$ cat config.mk
export PLATFORM = ihp-sg13g2
export DESIGN_NAME = output_conditioner
export DESIGN_NICKNAME = d
export VERILOG_FILES = /design/src/rtl/output_conditioner_pkg.sv /design/src/rtl/output_conditioner_dwell_counter.sv /design/src/rtl/output_conditioner.sv
export SDC_FILE = /design/constraint.sdc
export NUM_CORES = 1
export LEC_CHECK = 0
export BUFFER_PORTS_ARGS = -buffer_cell sg13g2_buf_2
export CORE_AREA = 18 18 81 84
export CTS_BUF_LIST = sg13g2_buf_16
export DETAILED_ROUTE_END_ITERATION = 8
export DIE_AREA = 0 0 99 102
export SYNTH_ARGS = -nofsm -noshare
export SYNTH_HDL_FRONTEND = slang
export SYNTH_HIERARCHICAL = 1
export SYNTH_SLANG_ARGS = --single-unit
$ cat constraint.sdc
create_clock -name clk -period 1.16 [get_ports clk]
set_input_delay 0.174 -clock clk [delete_from_list [all_inputs] [get_ports clk]]
set_output_delay 0.174 -clock clk [all_outputs]
set_load 0.01 [all_outputs]
$ cat src/rtl/output_conditioner_pkg.sv
// ============================================================================
// Module   : output_conditioner_pkg
// Brief    : Shared conditioner definitions: FSM state encodings and the
//            default dwell parameters, common to input/output conditioning.
// Revision : 1.0 - initial release
// ============================================================================
`default_nettype none

package output_conditioner_pkg;

  // Default minimum dwell (level held for DEFAULT_WAITTIME+1 cycles)
  localparam int DEFAULT_WAITTIME     = 3;
  // Default dwell counter width; must hold DEFAULT_WAITTIME
  localparam int DEFAULT_COUNTERWIDTH = 3;

  // Conditioner states
  typedef enum logic [1:0] {
    STABLE  = 2'd0,  // dwell complete, nothing pending
    DWELL   = 2'd1,  // dwell running, nothing pending
    PENDING = 2'd2   // dwell running, one opposite-level change queued
  } cond_state_t;

endpackage : output_conditioner_pkg

`default_nettype wire

$ cat src/rtl/output_conditioner_dwell_counter.sv
// ============================================================================
// Module   : dwell_counter
// Brief    : Dwell timer with synchronous clear and a saturating increment;
//            done is high while the count sits at waittime.
// Revision : 1.0 - initial release
// ============================================================================
`default_nettype none

module dwell_counter
  import output_conditioner_pkg::*;
#(
  parameter int counterwidth = DEFAULT_COUNTERWIDTH,
  parameter int waittime     = DEFAULT_WAITTIME
) (
  input  logic clk,
  input  logic reset,
  input  logic clear,
  input  logic enable,
  output logic done
);

  localparam logic [counterwidth-1:0] c_limit = counterwidth'(waittime);
  localparam logic [counterwidth-1:0] c_one   = counterwidth'(1);

  logic [counterwidth-1:0] r_count;

  // Count up while enabled, stop at the limit so the counter never wraps
  always_ff @(posedge clk) begin
    if (reset || clear) begin
      r_count <= '0;
    end else if (enable && (r_count != c_limit)) begin
      r_count <= r_count + c_one;
    end
  end

  assign done = (r_count == c_limit);

endmodule : dwell_counter

`default_nettype wire

$ cat src/rtl/output_conditioner.sv
// ============================================================================
// Module   : output_conditioner
// Brief    : Glitch-free output level driver. Accepts rise/fall requests,
//            enforces a minimum dwell after every change, queues at most one
//            opposite-level change and emits registered edge pulses.
// Revision : 1.0 - initial release
// ============================================================================
`default_nettype none

module output_conditioner
  import output_conditioner_pkg::*;
#(
  parameter int counterwidth = DEFAULT_COUNTERWIDTH,
  parameter int waittime     = DEFAULT_WAITTIME
) (
  input  logic clk,
  input  logic reset,
  input  logic riserequest,
  input  logic fallrequest,
  output logic drive,
  output logic positiveedge,
  output logic negativeedge,
  output logic busy
);

  cond_state_t r_state;
  cond_state_t w_next_state;
  logic        w_toggle;
  logic        w_effective;
  logic        w_cancel;
  logic        w_done;
  logic        w_count_en;

  // A request only matters if it targets the opposite level; when both are
  // raised together the opposite-level one wins, so it is never a cancel.
  assign w_effective = drive ? fallrequest : riserequest;
  assign w_cancel    = (drive ? riserequest : fallrequest) && !w_effective;
  assign w_count_en  = (r_state != STABLE);

  dwell_counter #(
    .counterwidth (counterwidth),
    .waittime     (waittime)
  ) u_dwell_counter (
    .clk    (clk),
    .reset  (reset),
    .clear  (w_toggle),
    .enable (w_count_en),
    .done   (w_done)
  );

  // State register
  always_ff @(posedge clk) begin
    if (reset) begin
      r_state <= STABLE;
    end else begin
      r_state <= w_next_state;
    end
  end

  // Next-state and toggle decision
  always_comb begin
    w_next_state = r_state;
    w_toggle     = 1'b0;
    case (r_state)
      STABLE: begin
        if (w_effective) begin
          w_toggle     = 1'b1;
          w_next_state = DWELL;
        end
      end
      DWELL: begin
        if (w_effective) begin
          // A request landing on the final dwell cycle is served at once
          if (w_done) begin
            w_toggle     = 1'b1;
            w_next_state = DWELL;
          end else begin
            w_next_state = PENDING;
          end
        end else if (w_done) begin
          w_next_state = STABLE;
        end
      end
      PENDING: begin
        if (w_cancel) begin
          // Cancelled change behaves as if never queued
          w_next_state = w_done ? STABLE : DWELL;
        end else if (w_done) begin
          w_toggle     = 1'b1;
          w_next_state = DWELL;
        end
      end
      default: begin
        w_next_state = STABLE;
      end
    endcase
  end

  // Output level, edge pulses and busy flag, all registered
  always_ff @(posedge clk) begin
    if (reset) begin
      drive        <= 1'b0;
      positiveedge <= 1'b0;
      negativeedge <= 1'b0;
      busy         <= 1'b0;
    end else begin
      drive        <= drive ^ w_toggle;
      positiveedge <= w_toggle && !drive;
      negativeedge <= w_toggle && drive;
      busy         <= (w_next_state != STABLE);
    end
  end

endmodule : output_conditioner

`default_nettype wire

### Word level (Yosys, flattened, before mapping)

Cells that the tools add are included.
Widths: inputs -> output; s select.

| storage, ports and cells | value |
|---|---|
| bits of input ports | 4 |
| output and inout bits | 4 |
| bits in registers | 9 |
| word-level logic and storage cells | 37 |

| cells by class | value |
|---|---|
| reductions and logical operators | 10 |
| bitwise operators | 1 |
| equality and inequality tests | 4 |
| muxes and demuxes | 15 |
| add/sub/neg operators | 1 |

Operators by type and width:

| operator | count |
|---|---|
| $mux 2 | 6 |
| $mux 1 | 7 |
| $pmux 2 s3 | 1 |
| $logic_and 1x1->1 | 4 |
| $reduce_bool 2->1 | 2 |
| $add 3x1->3 const B | 1 |
| $eq 3x2->1 const B | 1 |
| $ne 3x2->1 const B | 1 |
| $pmux 1 s3 | 1 |
| $eq 2x1->1 const B | 1 |
| $eq 2x2->1 const B | 1 |
| $logic_not 1->1 | 2 |
| $logic_not 2->1 | 1 |
| $logic_or 1x1->1 | 1 |
| $xor 1x1->1 | 1 |

### Logic depth before layout (Yosys ltp)

Gate-level depths: netlist of run 1.

| logic depth | value |
|---|---|
| word-level depth | 6 |
| gate-level depth with buffers | 10 |
| gate-level depth less buffers | 9 |

### Modules after synthesis

The synthesis of run 1 kept the hierarchy.

Modules (own cells, without submodules):

| module | seq. area each (um2) | area each (um2) | times used | cells an instance |
|---|---|---|---|---|
| output_conditioner | 293.9 | 785.6 | 1 | 52 |
| dwell_counter | 147.0 | 277.6 | 1 | 16 |

### Worst setup path before layout of run 1

No wires, ideal clock.

| timing | value |
|---|---|
| kind | reg2reg |
| start | reg u_dwell_counter.r_count[1] |
| end | reg u_dwell_counter.r_count[0] |
| cell stages (with the launch flop) | 11 |
| path slack | 206 ps |
| arrival time | 832 ps |
| period minus slack after synthesis | 954 ps |
| path buffers | 1 |
| cells stage by stage | dfrbpq_1 nand2_1 nor2_1 buf_8 nand2b_1 a21oi_1 nand2_2 inv_1 nor2_1 o21ai_1 a21oi_1 |

| on the way | value |
|---|---|
| cells in the longest elaborated chain, start to end | 5 |

Ends and longest elaborated chain:

| what | RTL line | source |
|---|---|---|
| from (decl) | output_conditioner_dwell_counter.sv:25 | `logic [counterwidth-1:0] r_count;` |
| from (signal assigned) | output_conditioner_dwell_counter.sv:32 | `r_count <= r_count + c_one;` |
| $eq 3x2->1 (*) | output_conditioner_dwell_counter.sv:36 | `assign done = (r_count == c_limit);` |
| via w_done | output_conditioner.sv:31 | `logic w_done;` |
| $mux 1 (*) | output_conditioner.sv:74, output_conditioner.sv:88 |  |
| $mux 1, on equally long branches | output_conditioner.sv:85, output_conditioner.sv:72 |  |
| $pmux 1 s3 (*) | output_conditioner.sv:64 | `case (r_state)` |
| via w_toggle | output_conditioner.sv:28 | `logic w_toggle;` |
| $logic_or 1x1->1 (*) | output_conditioner_dwell_counter.sv:29 | `if (reset \|\| clear) begin` |

The timed path passes the listed nets; every way through them passes the cells marked *.
A chain may end at the register's enable or synchronous reset.

### Final worst setup path of run 1

| timing | value |
|---|---|
| start | reg u_dwell_counter.r_count[0] |
| end | reg r_state[0] |

| on the way | value |
|---|---|
| cells in the longest elaborated chain, start to end | 4 |

Ends and longest elaborated chain:

| what | RTL line | source |
|---|---|---|
| $eq 3x2->1 (*) | output_conditioner_dwell_counter.sv:36 |  |
| via w_done | output_conditioner.sv:31 |  |
| $mux 2 (tied with other cells) | output_conditioner.sv:88 | `end else if (w_done) begin` |
| $mux 2, on equally long branches | output_conditioner.sv:85, output_conditioner.sv:72 |  |
| $pmux 2 s3 (*) | output_conditioner.sv:64 |  |
| to (signal assigned) | output_conditioner.sv:56 | `r_state <= w_next_state;` |
| to (decl) | output_conditioner.sv:26 | `cond_state_t r_state;` |

Marked as above.

==> results.yml, run 1 <==
cells_and_area:
  insertedDiodeCount: 0
  design.final.nets: 96
  fin_util_pct: 32.8
  synthToLayoutAreaGrowth_pct: 23.7
  layout-drive-gt1-share_pct: 18.7
  final-instance-count-excl-fill: 91
routing:
  remaining_drc_errors: 0
  routed-via-count: 478
  vias_per_cell: 5.25
  drt-initial-drc-count: 31
  dr.pass1.iters: 4
  antenna_violating_nets_post_route: 0
  routed_wirelength_um: 1580
  wl_per_cell_um: 17.4
die:
  fp.coreArea_um2: 4010
  ios: 8
  die-width_um: 99
  initial_cell_density_of_the_core_pct: 26.5
  floorplan.die_area_um2: 10100
  taps: 0
  die_h_um: 102
  num_rows: 17
timing:
  max_slew.worst_pin.slew_ps: 159
  min_period_over_period_pct: 89.9
  hold_violations: 0
  fin_worst_hold_slack_ps: 261
  slew_violations: 0
  final_count_of_negative_setup_slack_endpoints: 0
  number_of_max_fanout_violations_in_the_final_report: 0
  maximum_clock_frequency_mhz: 958
  setup_slack_ps: 117
  totalNegativeSetupSlack_ps: 0
  slew-limit-headroom_pct: 93.7
  finClkSkew_ps: 1.52
  final_critical_path_time_including_i_o_delays_and_setup_ps: 1040
  grt_setup_unrepaired: "no"
yosys:
  netlist_area_um2: 1060
  post_synth.cell_area_avg_um2: 15.6
  synthesis.yosys.warnings: 4
  netlist_instances: 68
  synth_sequential_area_ratio_pct: 41.5
  synth.distinct_cells: 25
  synth_seq_cells: 9
clocking:
  root_buffer: "buf_16"
  cts_htree_levels: 1
  cts.sinks: 9
  clock_latency_ps: 120
  tritoncts.num_buffers: 3
  hold_fix_buffer_count_after_cts: 0
  clockBufferDepth: 2
  worst_setup_hold_path_clk_slew_ps: 20
  cts_tree: "built"
grt:
  globalRouteOverflowTotal: 0
  grt_util_all_layers_pct: 2.45
  antenna_found_initial: 0
  grt_max_degree: 9
  via_count_of_the_first_global_routing_pass: 485
  grt_pass1_wl_um: 2630
worst_setup_path:
  critical_path_peak_fanout: 5
  timing.critical_path.arrival_ps: 1030
  crit_path_start_kind: "flip-flop"
  regToRegSetupSlack_ps: 120
  setup.worst_path.class: "flip-flop to flip-flop"
  worst_setup_path_end_kind: "flip-flop"
  timing.critical_path.required_ps: 1150
flow_run:
  max_cap_viol_count: 0
place:
  io_buf_count: 7
  dpl_worst_slack_ps: 30.6
  dp.cells: 85
  finalWeightedCongestion: 0.457
  detailed_place_hpwl_um: 1240
worst_hold_path:
  hold_path_class: "input port to flip-flop"
power:
  irDropWorstVdd_mv: 2.77
  cellPowerDensity_nw_per_um2: 1080
  power_leakage_uw: 0.174
status:
  outcome: "finished clean"
-- synth_stat cells --
cell,count,area [µm²]
a21oi_1,3,27.2
a221oi_1,1,14.5
a22oi_1,2,21.7
and2_1,1,9.07
and2_2,1,10.9
and3_1,2,25.4
buf_8,3,70.8
dfrbpq_1,9,441
inv_1,4,21.8
mux2_1,1,18.1
nand2_1,3,21.8
nand2_2,1,10.9
nand2b_1,2,18.1
nand2b_2,2,29.0
nand3_1,2,18.1
nor2_1,5,36.3
nor2b_1,6,54.4
nor3_1,5,45.4
nor4_1,2,21.8
nor4_2,1,21.8
o21ai_1,4,36.3
or2_1,2,18.1
or3_1,1,12.7
tiehi,2,14.5
xnor2_1,3,43.5
-- timing repair --
item                                    4_1_cts  5_1_grt
resized for setup                             0        2
setup buffers                                 0        2
endpoints found under the setup margin        0        7
-- state kept, by name, indices dropped and copies added, names as in the netlist --
| signal | cells |
|---|---|
| u_dwell_counter/r_count | 3 |
| r_state | 2 |
| busy | 1 |
| drive | 1 |
| negativeedge | 1 |
| positiveedge | 1 |
-- cell families after synthesis --
kind of cell,Yosys count,synth area share (%)
multiplexers,1,1.71
buffers and inverters,7,8.70
other,2,1.37
AO/OA/AOI/OAI,10,9.38
XOR/XNOR,3,4.10
AND/OR/NAND/NOR,36,33.3
flip-flops,9,41.5
-- placed cells by master (no fill, tap or decap), types with 2 or more instances in the layout --
master / n
nor3_1: 5
a22oi_1: 2
inv_1: 5
nor2_1: 4
xnor2_1: 3
o21ai_1: 4
nand2_1: 3
buf_2: 7
nand3_1: 2
a21oi_1: 2
buf_1: 8
nand2b_1: 2
nand2b_2: 2
nor4_1: 2
and3_1: 2
buf_16: 3
tiehi: 9
dfrbpq_1: 9
nor2b_1: 6
or2_1: 2
-- metal layers --
layer   share of wire, %  wire (µm)  global-route usage [%]
Metal2                54        854                    6.49
Metal4                 0          0                       0
Metal3                46        729                    3.60
Metal5                 0          0                       0
-- worst max-delay path: stages, from the launching register on --
cell	delay [ps]
dfrbpq_1	200
nand2_1	80
nor2_2	100
buf_1	100
nor2b_1	100
a22oi_1	80
o21ai_1	50
a221oi_1	90
o21ai_1	100
-- worst paths after layout --
| check | start | cells after the start | end |
|---|---|---|---|
| min | reset | 4 | u_dwell_counter/r_count[0] |
| max | u_dwell_counter/r_count[0] | 8 | r_state[0] |
| max reg2reg | u_dwell_counter/r_count[0] | 8 | r_state[0] |
| min reg2reg | u_dwell_counter/r_count[2] | 1 | u_dwell_counter/r_count[2] |
-- cell type report --
cell class	instances	area, µm²
Fill cell	272	2690
Multi-Input combinational cell	50	524
Sequential cell	9	441
Clock buffer	3	136
Timing Repair Buffer	15	122
Tie cell	9	65.3
Inverter	4	21.8
Clock inverter	1	5.44
-- power by group --
part | total, µW | internal [µW] | switching, µW
clock network | 484 | 378 | 105
registers | 592 | 540 | 51.9
logic | 348 | 166 | 182
-- stage by stage --
step / total power, µW / cell area, µm²
detailed placement: 939 / 1150
finish: 1420 / 1320
floorplan: 884 / 1110
global placement: 928 / 1150
CTS: 1430 / 1290
global route: 1500 / 1320
Note: power is estimated with default switching activity, not from simulation.
==> run 2, diff against run 1 <==
--- a/config.mk
+++ b/config.mk
@@ -12,2 +12,4 @@
 export DIE_AREA = 0 0 99 102
+export PLACE_DENSITY_LB_ADDON = 0.12
+export SETUP_SLACK_MARGIN = 0.05
 export SYNTH_ARGS = -nofsm -noshare
==> constraint.sdc (replaced) <==
create_clock -name clk -period 1.16 [get_ports clk]
set_input_delay 0.058 -clock clk [delete_from_list [all_inputs] [get_ports clk]]
set_output_delay 0.058 -clock clk [all_outputs]
set_load 0.01 [all_outputs]
==> run 2 against run 1 <==
Clock-buffer cell count is the same. Cell count is 1.1% higher. Maximum frequency is 5.3% higher. Worst setup slack better by 53 ps. Critical path depth is 1 higher. Power increased by 0.26%. Worst hold slack got worse by 170 ps. Routed wire length rose by 1.2%. Die area unchanged. Highest routed layer unchanged.
==> results.yml, run 2 (synthesized netlist as in run 1, its figures left out) <==
status:
  outcome: "finished clean"
grt:
  globalRouteOverflowTotal: 0
  grt_pass1_wl_um: 2640
  grt_util_all_layers_pct: 2.41
  grt_max_degree: 8
  antenna_found_initial: 0
  via_count_of_the_first_global_routing_pass: 475
cells_and_area:
  layout_common_cells: "9 x tiehi, 9 x buf_1, 8 x dfrbpq_1, 7 x buf_2"
  insertedDiodeCount: 0
  top_register: "u_dwell_counter/r_count"
  design.final.nets: 97
  final-instance-count-excl-fill: 92
  max_reg_flops: 3
  fin_util_pct: 33.1
  fin_area_um2: 1330
  layout-drive-gt1-share_pct: 20.7
  synthToLayoutAreaGrowth_pct: 24.7
  top_regs: "u_dwell_counter/r_count: 3 flops, r_state: 2 flops"
timing:
  slew-limit-headroom_pct: 94.3
  totalNegativeSetupSlack_ps: 0
  final_count_of_negative_setup_slack_endpoints: 0
  final_critical_path_time_including_i_o_delays_and_setup_ps: 991
  hold_violations: 0
  min_period_over_period_pct: 85.4
  finClkSkew_ps: 0.250
  max_slew.worst_pin.slew_ps: 144
  number_of_max_fanout_violations_in_the_final_report: 0
  slew_violations: 0
  grt_setup_unrepaired: "no"
  fin_worst_hold_slack_ps: 87.1
  maximum_clock_frequency_mhz: 1010
die:
  taps: 0
  num_rows: 17
  floorplan.die_area_um2: 10100
  fp.coreArea_um2: 4010
  initial_cell_density_of_the_core_pct: 26.5
  die_h_um: 102
  ios: 8
  die-width_um: 99
routing:
  wl_per_cell_um: 17.4
  drt-initial-drc-count: 20
  routed_wirelength_um: 1600
  sum_of_routed_wire_segments_on_metal2_um: 961
  dr.pass1.iters: 2
  vias_per_cell: 5.10
  routed-via-count: 469
  antenna_violating_nets_post_route: 0
  remaining_drc_errors: 0
  routed_wl_metal4_um: 0
  wl_metal3_um: 642
worst_hold_path:
  hold_path_class: "input port to flip-flop"
worst_setup_path:
  length_in_cells_of_the_worst_reg_to_reg_path: 9
  cpPeakStageDelay_ps: 190
  critical_path.top_delay_family: "simple AND/OR/NAND/NOR gates"
  cp.depth: 9
  setup.worst_path.class: "flip-flop to flip-flop"
  worstPathCellList: "nand2_2, nor2_2, nand2b_1, a21oi_1, nand2_2, inv_1, nor2_1, o21ai_1, a21oi_1"
  regToRegSetupSlack_ps: 170
  worst_setup_path_end_kind: "flip-flop"
  critPathCapture: "u_dwell_counter/r_count[0]"
  critical_path_peak_fanout: 7
  crit_path_start_kind: "flip-flop"
  critical_path.slowest_cell: "dfrbpq_2"
  setup.worst_path.start: "u_dwell_counter/r_count[0]"
  timing.critical_path.required_ps: 1160
  timing.critical_path.arrival_ps: 990
  r2r-end: "u_dwell_counter/r_count[0]"
  path_buf_inv: 1
  timing.rr.start: "u_dwell_counter/r_count[0]"
place:
  detailed_place_hpwl_um: 1290
  detailed_place.area_um2: 1160
  dp.cells: 86
  io_buf_count: 7
  finalWeightedCongestion: 0.468
clocking:
  tritoncts.num_buffers: 3
  root_buffer: "buf_16"
  cts.sinks: 9
  clockBufferDepth: 2
  worst_setup_hold_path_clk_slew_ps: 20
  cts_tree: "built"
  clock_latency_ps: 120
  cts_htree_levels: 1
power:
  cellPowerDensity_nw_per_um2: 1080
  power_leakage_uw: 0.172
  irDropWorstVdd_mv: 2.17
flow_run:
  max_cap_viol_count: 0
## run 2: cell count changes in the layout (fill, tap and decap cells not counted), sizes merged
cell	before	now
buf	18	19
## run 2: final cells by class
class | instances | area (µm²)
Clock buffer | 3 | 136
Fill cell | 277 | 2680
Sequential cell | 9 | 443
Inverter | 4 | 21.8
Multi-Input combinational cell | 50 | 526
Clock inverter | 1 | 5.44
Timing Repair Buffer | 16 | 129
Tie cell | 9 | 65.3
## run 2: power breakdown
| group | internal [µW] | switching (µW) |
|---|---|---|
| Sequential | 543 | 51.7 |
| Clock | 378 | 101 |
| Combinational | 172 | 181 |
## run 2: timing repair
item | CTS | global route
pin swaps | 0 | 3
endpoints found under the setup margin | 3 | 3
setup buffers | 0 | 2
resized for setup | 1 | 3
gates cloned | 0 | 0
hold buffers | 0 | 0
## run 2: how the worst min path moves through the flow
stage          startpoint            to  slack [ps]  cells after the start
2_1_floorplan       reset         drive         110                      1
3_3_place_gp        reset  positiveedge         210                      2
3_5_place_dp        reset  negativeedge         210                      2
4_1_cts             reset  negativeedge          90                      2
5_1_grt             reset  negativeedge         100                      2
6_report            reset  positiveedge          90                      2
## run 2: per-stage QoR
stage	power, µW	setup slack [ps]
after floorplan	884	206
after global placement	947	53.4
after detailed placement	945	23.3
after CTS	1430	118
after global routing	1510	51.1
final	1430	169
## run 2: layer usage
| metal | global-route usage, % | vias to the layer above | share of wire [%] |
|---|---|---|---|
| Metal5 | 0 | - | 0 |
| Metal4 | 0 | 0 | 0 |
| Metal3 | 3.46 | 0 | 40 |
| Metal2 | 6.49 | 193 | 60 |
| Metal1 | - | 276 | - |
==> run 3, diff against run 2 <==
--- a/config.mk
+++ b/config.mk
@@ -8,2 +8,4 @@
 export BUFFER_PORTS_ARGS = -buffer_cell sg13g2_buf_2
+export CELL_PAD_IN_SITES_DETAIL_PLACEMENT = 1
+export CELL_PAD_IN_SITES_GLOBAL_PLACEMENT = 1
 export CORE_AREA = 18 18 81 84
@@ -13,2 +15,3 @@
 export PLACE_DENSITY_LB_ADDON = 0.12
+export REMOVE_ABC_BUFFERS = 1
 export SETUP_SLACK_MARGIN = 0.05
==> constraint.sdc (replaced) <==
create_clock -name clk -period 1.16 [get_ports clk]
set_input_delay 0.174 -clock clk [delete_from_list [all_inputs] [get_ports clk]]
set_output_delay 0.174 -clock clk [all_outputs]
set_load 0.01 [all_outputs]
==> run 3 against run 2 <==
Clock power barely moved. Sequential cell count did not move. Cell count fell by 1.1%. Maximum frequency fell by 3.2%. Highest routed layer is now Metal4. Non-clock buffer count fell by 1. Combinational power rose by 3%. Critical path depth fell by 1.
==> results.yml, run 3 (synthesized netlist as in run 1, its figures left out) <==
routing:
  remaining_drc_errors: 0
  routed_wirelength_um: 1650
  wl_per_cell_um: 18.1
  routed-via-count: 482
  vias_per_cell: 5.30
  antenna_violating_nets_post_route: 0
  routed_wl_metal4_um: 21
  wl_metal3_um: 718
  drt-initial-drc-count: 28
  dr.pass1.iters: 2
  sum_of_routed_wire_segments_on_metal2_um: 907
worst_setup_path:
  critical_path_peak_fanout: 8
  critical_path.top_delay_family: "compound AO/OA/AOI/OAI gates"
  worstPathCellList: "nand2_1, nor2_2, buf_8, nor2b_1, a22oi_1, o21ai_1, a221oi_1, o21ai_1"
  timing.critical_path.required_ps: 1150
  setup.worst_path.class: "flip-flop to flip-flop"
  cpPeakStageDelay_ps: 200
  critical_path.slowest_cell: "dfrbpq_1"
  crit_path_start_kind: "flip-flop"
  worst_setup_path_end_kind: "flip-flop"
  path_buf_inv: 1
  regToRegSetupSlack_ps: 140
  cpMostUsedCell: "o21ai_1"
  timing.critical_path.arrival_ps: 1010
clocking:
  hold_fix_buffer_count_after_cts: 0
  worst_setup_hold_path_clk_slew_ps: 20
  cts_tree: "built"
  cts.sinks: 9
  root_buffer: "buf_16"
  clockBufferDepth: 2
  cts_htree_levels: 1
  clock_latency_ps: 120
  tritoncts.num_buffers: 3
status:
  outcome: "finished clean"
die:
  floorplan.die_area_um2: 10100
  ios: 8
  fp.coreArea_um2: 4010
  die_h_um: 102
  taps: 0
  die-width_um: 99
  num_rows: 17
  initial_cell_density_of_the_core_pct: 26.5
grt:
  grt_util_all_layers_pct: 2.62
  globalRouteOverflowTotal: 0
  grt_pass1_wl_um: 2820
  via_count_of_the_first_global_routing_pass: 502
  antenna_found_initial: 0
  grt_max_degree: 9
cells_and_area:
  fin_util_pct: 33.1
  design.final.nets: 96
  layout-drive-gt1-share_pct: 19.8
  layout_common_cells: "9 x dfrbpq_1, 9 x tiehi, 8 x buf_2, 6 x nor2b_1, 6 x buf_1"
  top_register: "u_dwell_counter/r_count"
  max_reg_flops: 3
  top_regs: "u_dwell_counter/r_count: 3 flops, r_state: 2 flops"
  synthToLayoutAreaGrowth_pct: 24.9
  insertedDiodeCount: 0
  fillers: 302
power:
  power_leakage_uw: 0.166
  irDropWorstVdd_mv: 3.29
  cellPowerDensity_nw_per_um2: 1080
flow_run:
  max_cap_viol_count: 0
timing:
  hold_violations: 0
  max_slew.worst_pin.slew_ps: 134
  finClkSkew_ps: 0.981
  grt_setup_unrepaired: "yes"
  number_of_max_fanout_violations_in_the_final_report: 0
  maximum_clock_frequency_mhz: 978
  slew_violations: 0
  min_period_over_period_pct: 88.2
  slew-limit-headroom_pct: 94.7
  final_count_of_negative_setup_slack_endpoints: 0
  totalNegativeSetupSlack_ps: 0
  final_critical_path_time_including_i_o_delays_and_setup_ps: 1020
place:
  io_buf_count: 7
  detailed_place_hpwl_um: 1280
  finalWeightedCongestion: 0.454
worst_hold_path:
  hold_path_class: "input port to flip-flop"
run 3: repair_timing:
| action | 4_1_cts | 5_1_grt |
|---|---|---|
| endpoints found under the setup margin | 0 | 4 |
| gates resized for setup | 0 | 4 |
| setup buffers | 0 | 2 |
run 3: path summary, 6_finish.rpt:
path,startpoint,endpoint,depth (start not counted)
setup reg to reg,u_dwell_counter/r_count[0],r_state[0],8
setup / recovery,u_dwell_counter/r_count[0],r_state[0],8
hold / removal,reset,drive,2
hold reg to reg,u_dwell_counter/r_count[2],u_dwell_counter/r_count[2],1
run 3: metal layers:
layer	part of all wire (%)	track usage [%]	vias to the layer above
Metal3	44	3.98	4
Metal4	1.3	0	0
Metal1	-	-	273
Metal5	0	0	-
Metal2	55	6.77	205
run 3: cell type report:
cell class / count / area, µm² / area share (%)
sequential: 9 / 441 / 33.2
tie: 9 / 65.3 / 4.92
clock inverter: 1 / 5.44 / 0.410
multi-input combinational: 50 / 519 / 39.1
inverter: 4 / 21.8 / 1.64
clock buffer: 3 / 136 / 10.2
timing repair buffer: 15 / 140 / 10.5
run 3: metrics by stage:
step / cell area [µm²] / instances / setup WS (ps) / power (µW) / hold WS (ps)
floorplan: 1040 / 72 / 110 / 828 / 230
global placement: 1150 / 85 / 55.9 / 940 / 303
detailed placement: 1150 / 85 / 76.7 / 941 / 304
CTS: 1290 / 89 / 69.3 / 1430 / 223
global route: 1330 / 91 / 59.5 / 1520 / 235
finish: 1330 / 91 / 137 / 1440 / 223
run 3: where the power goes:
group	switching, µW	internal (µW)	total, µW
sequential	50.2	540	591
combinational	184	181	365
clock	104	378	482
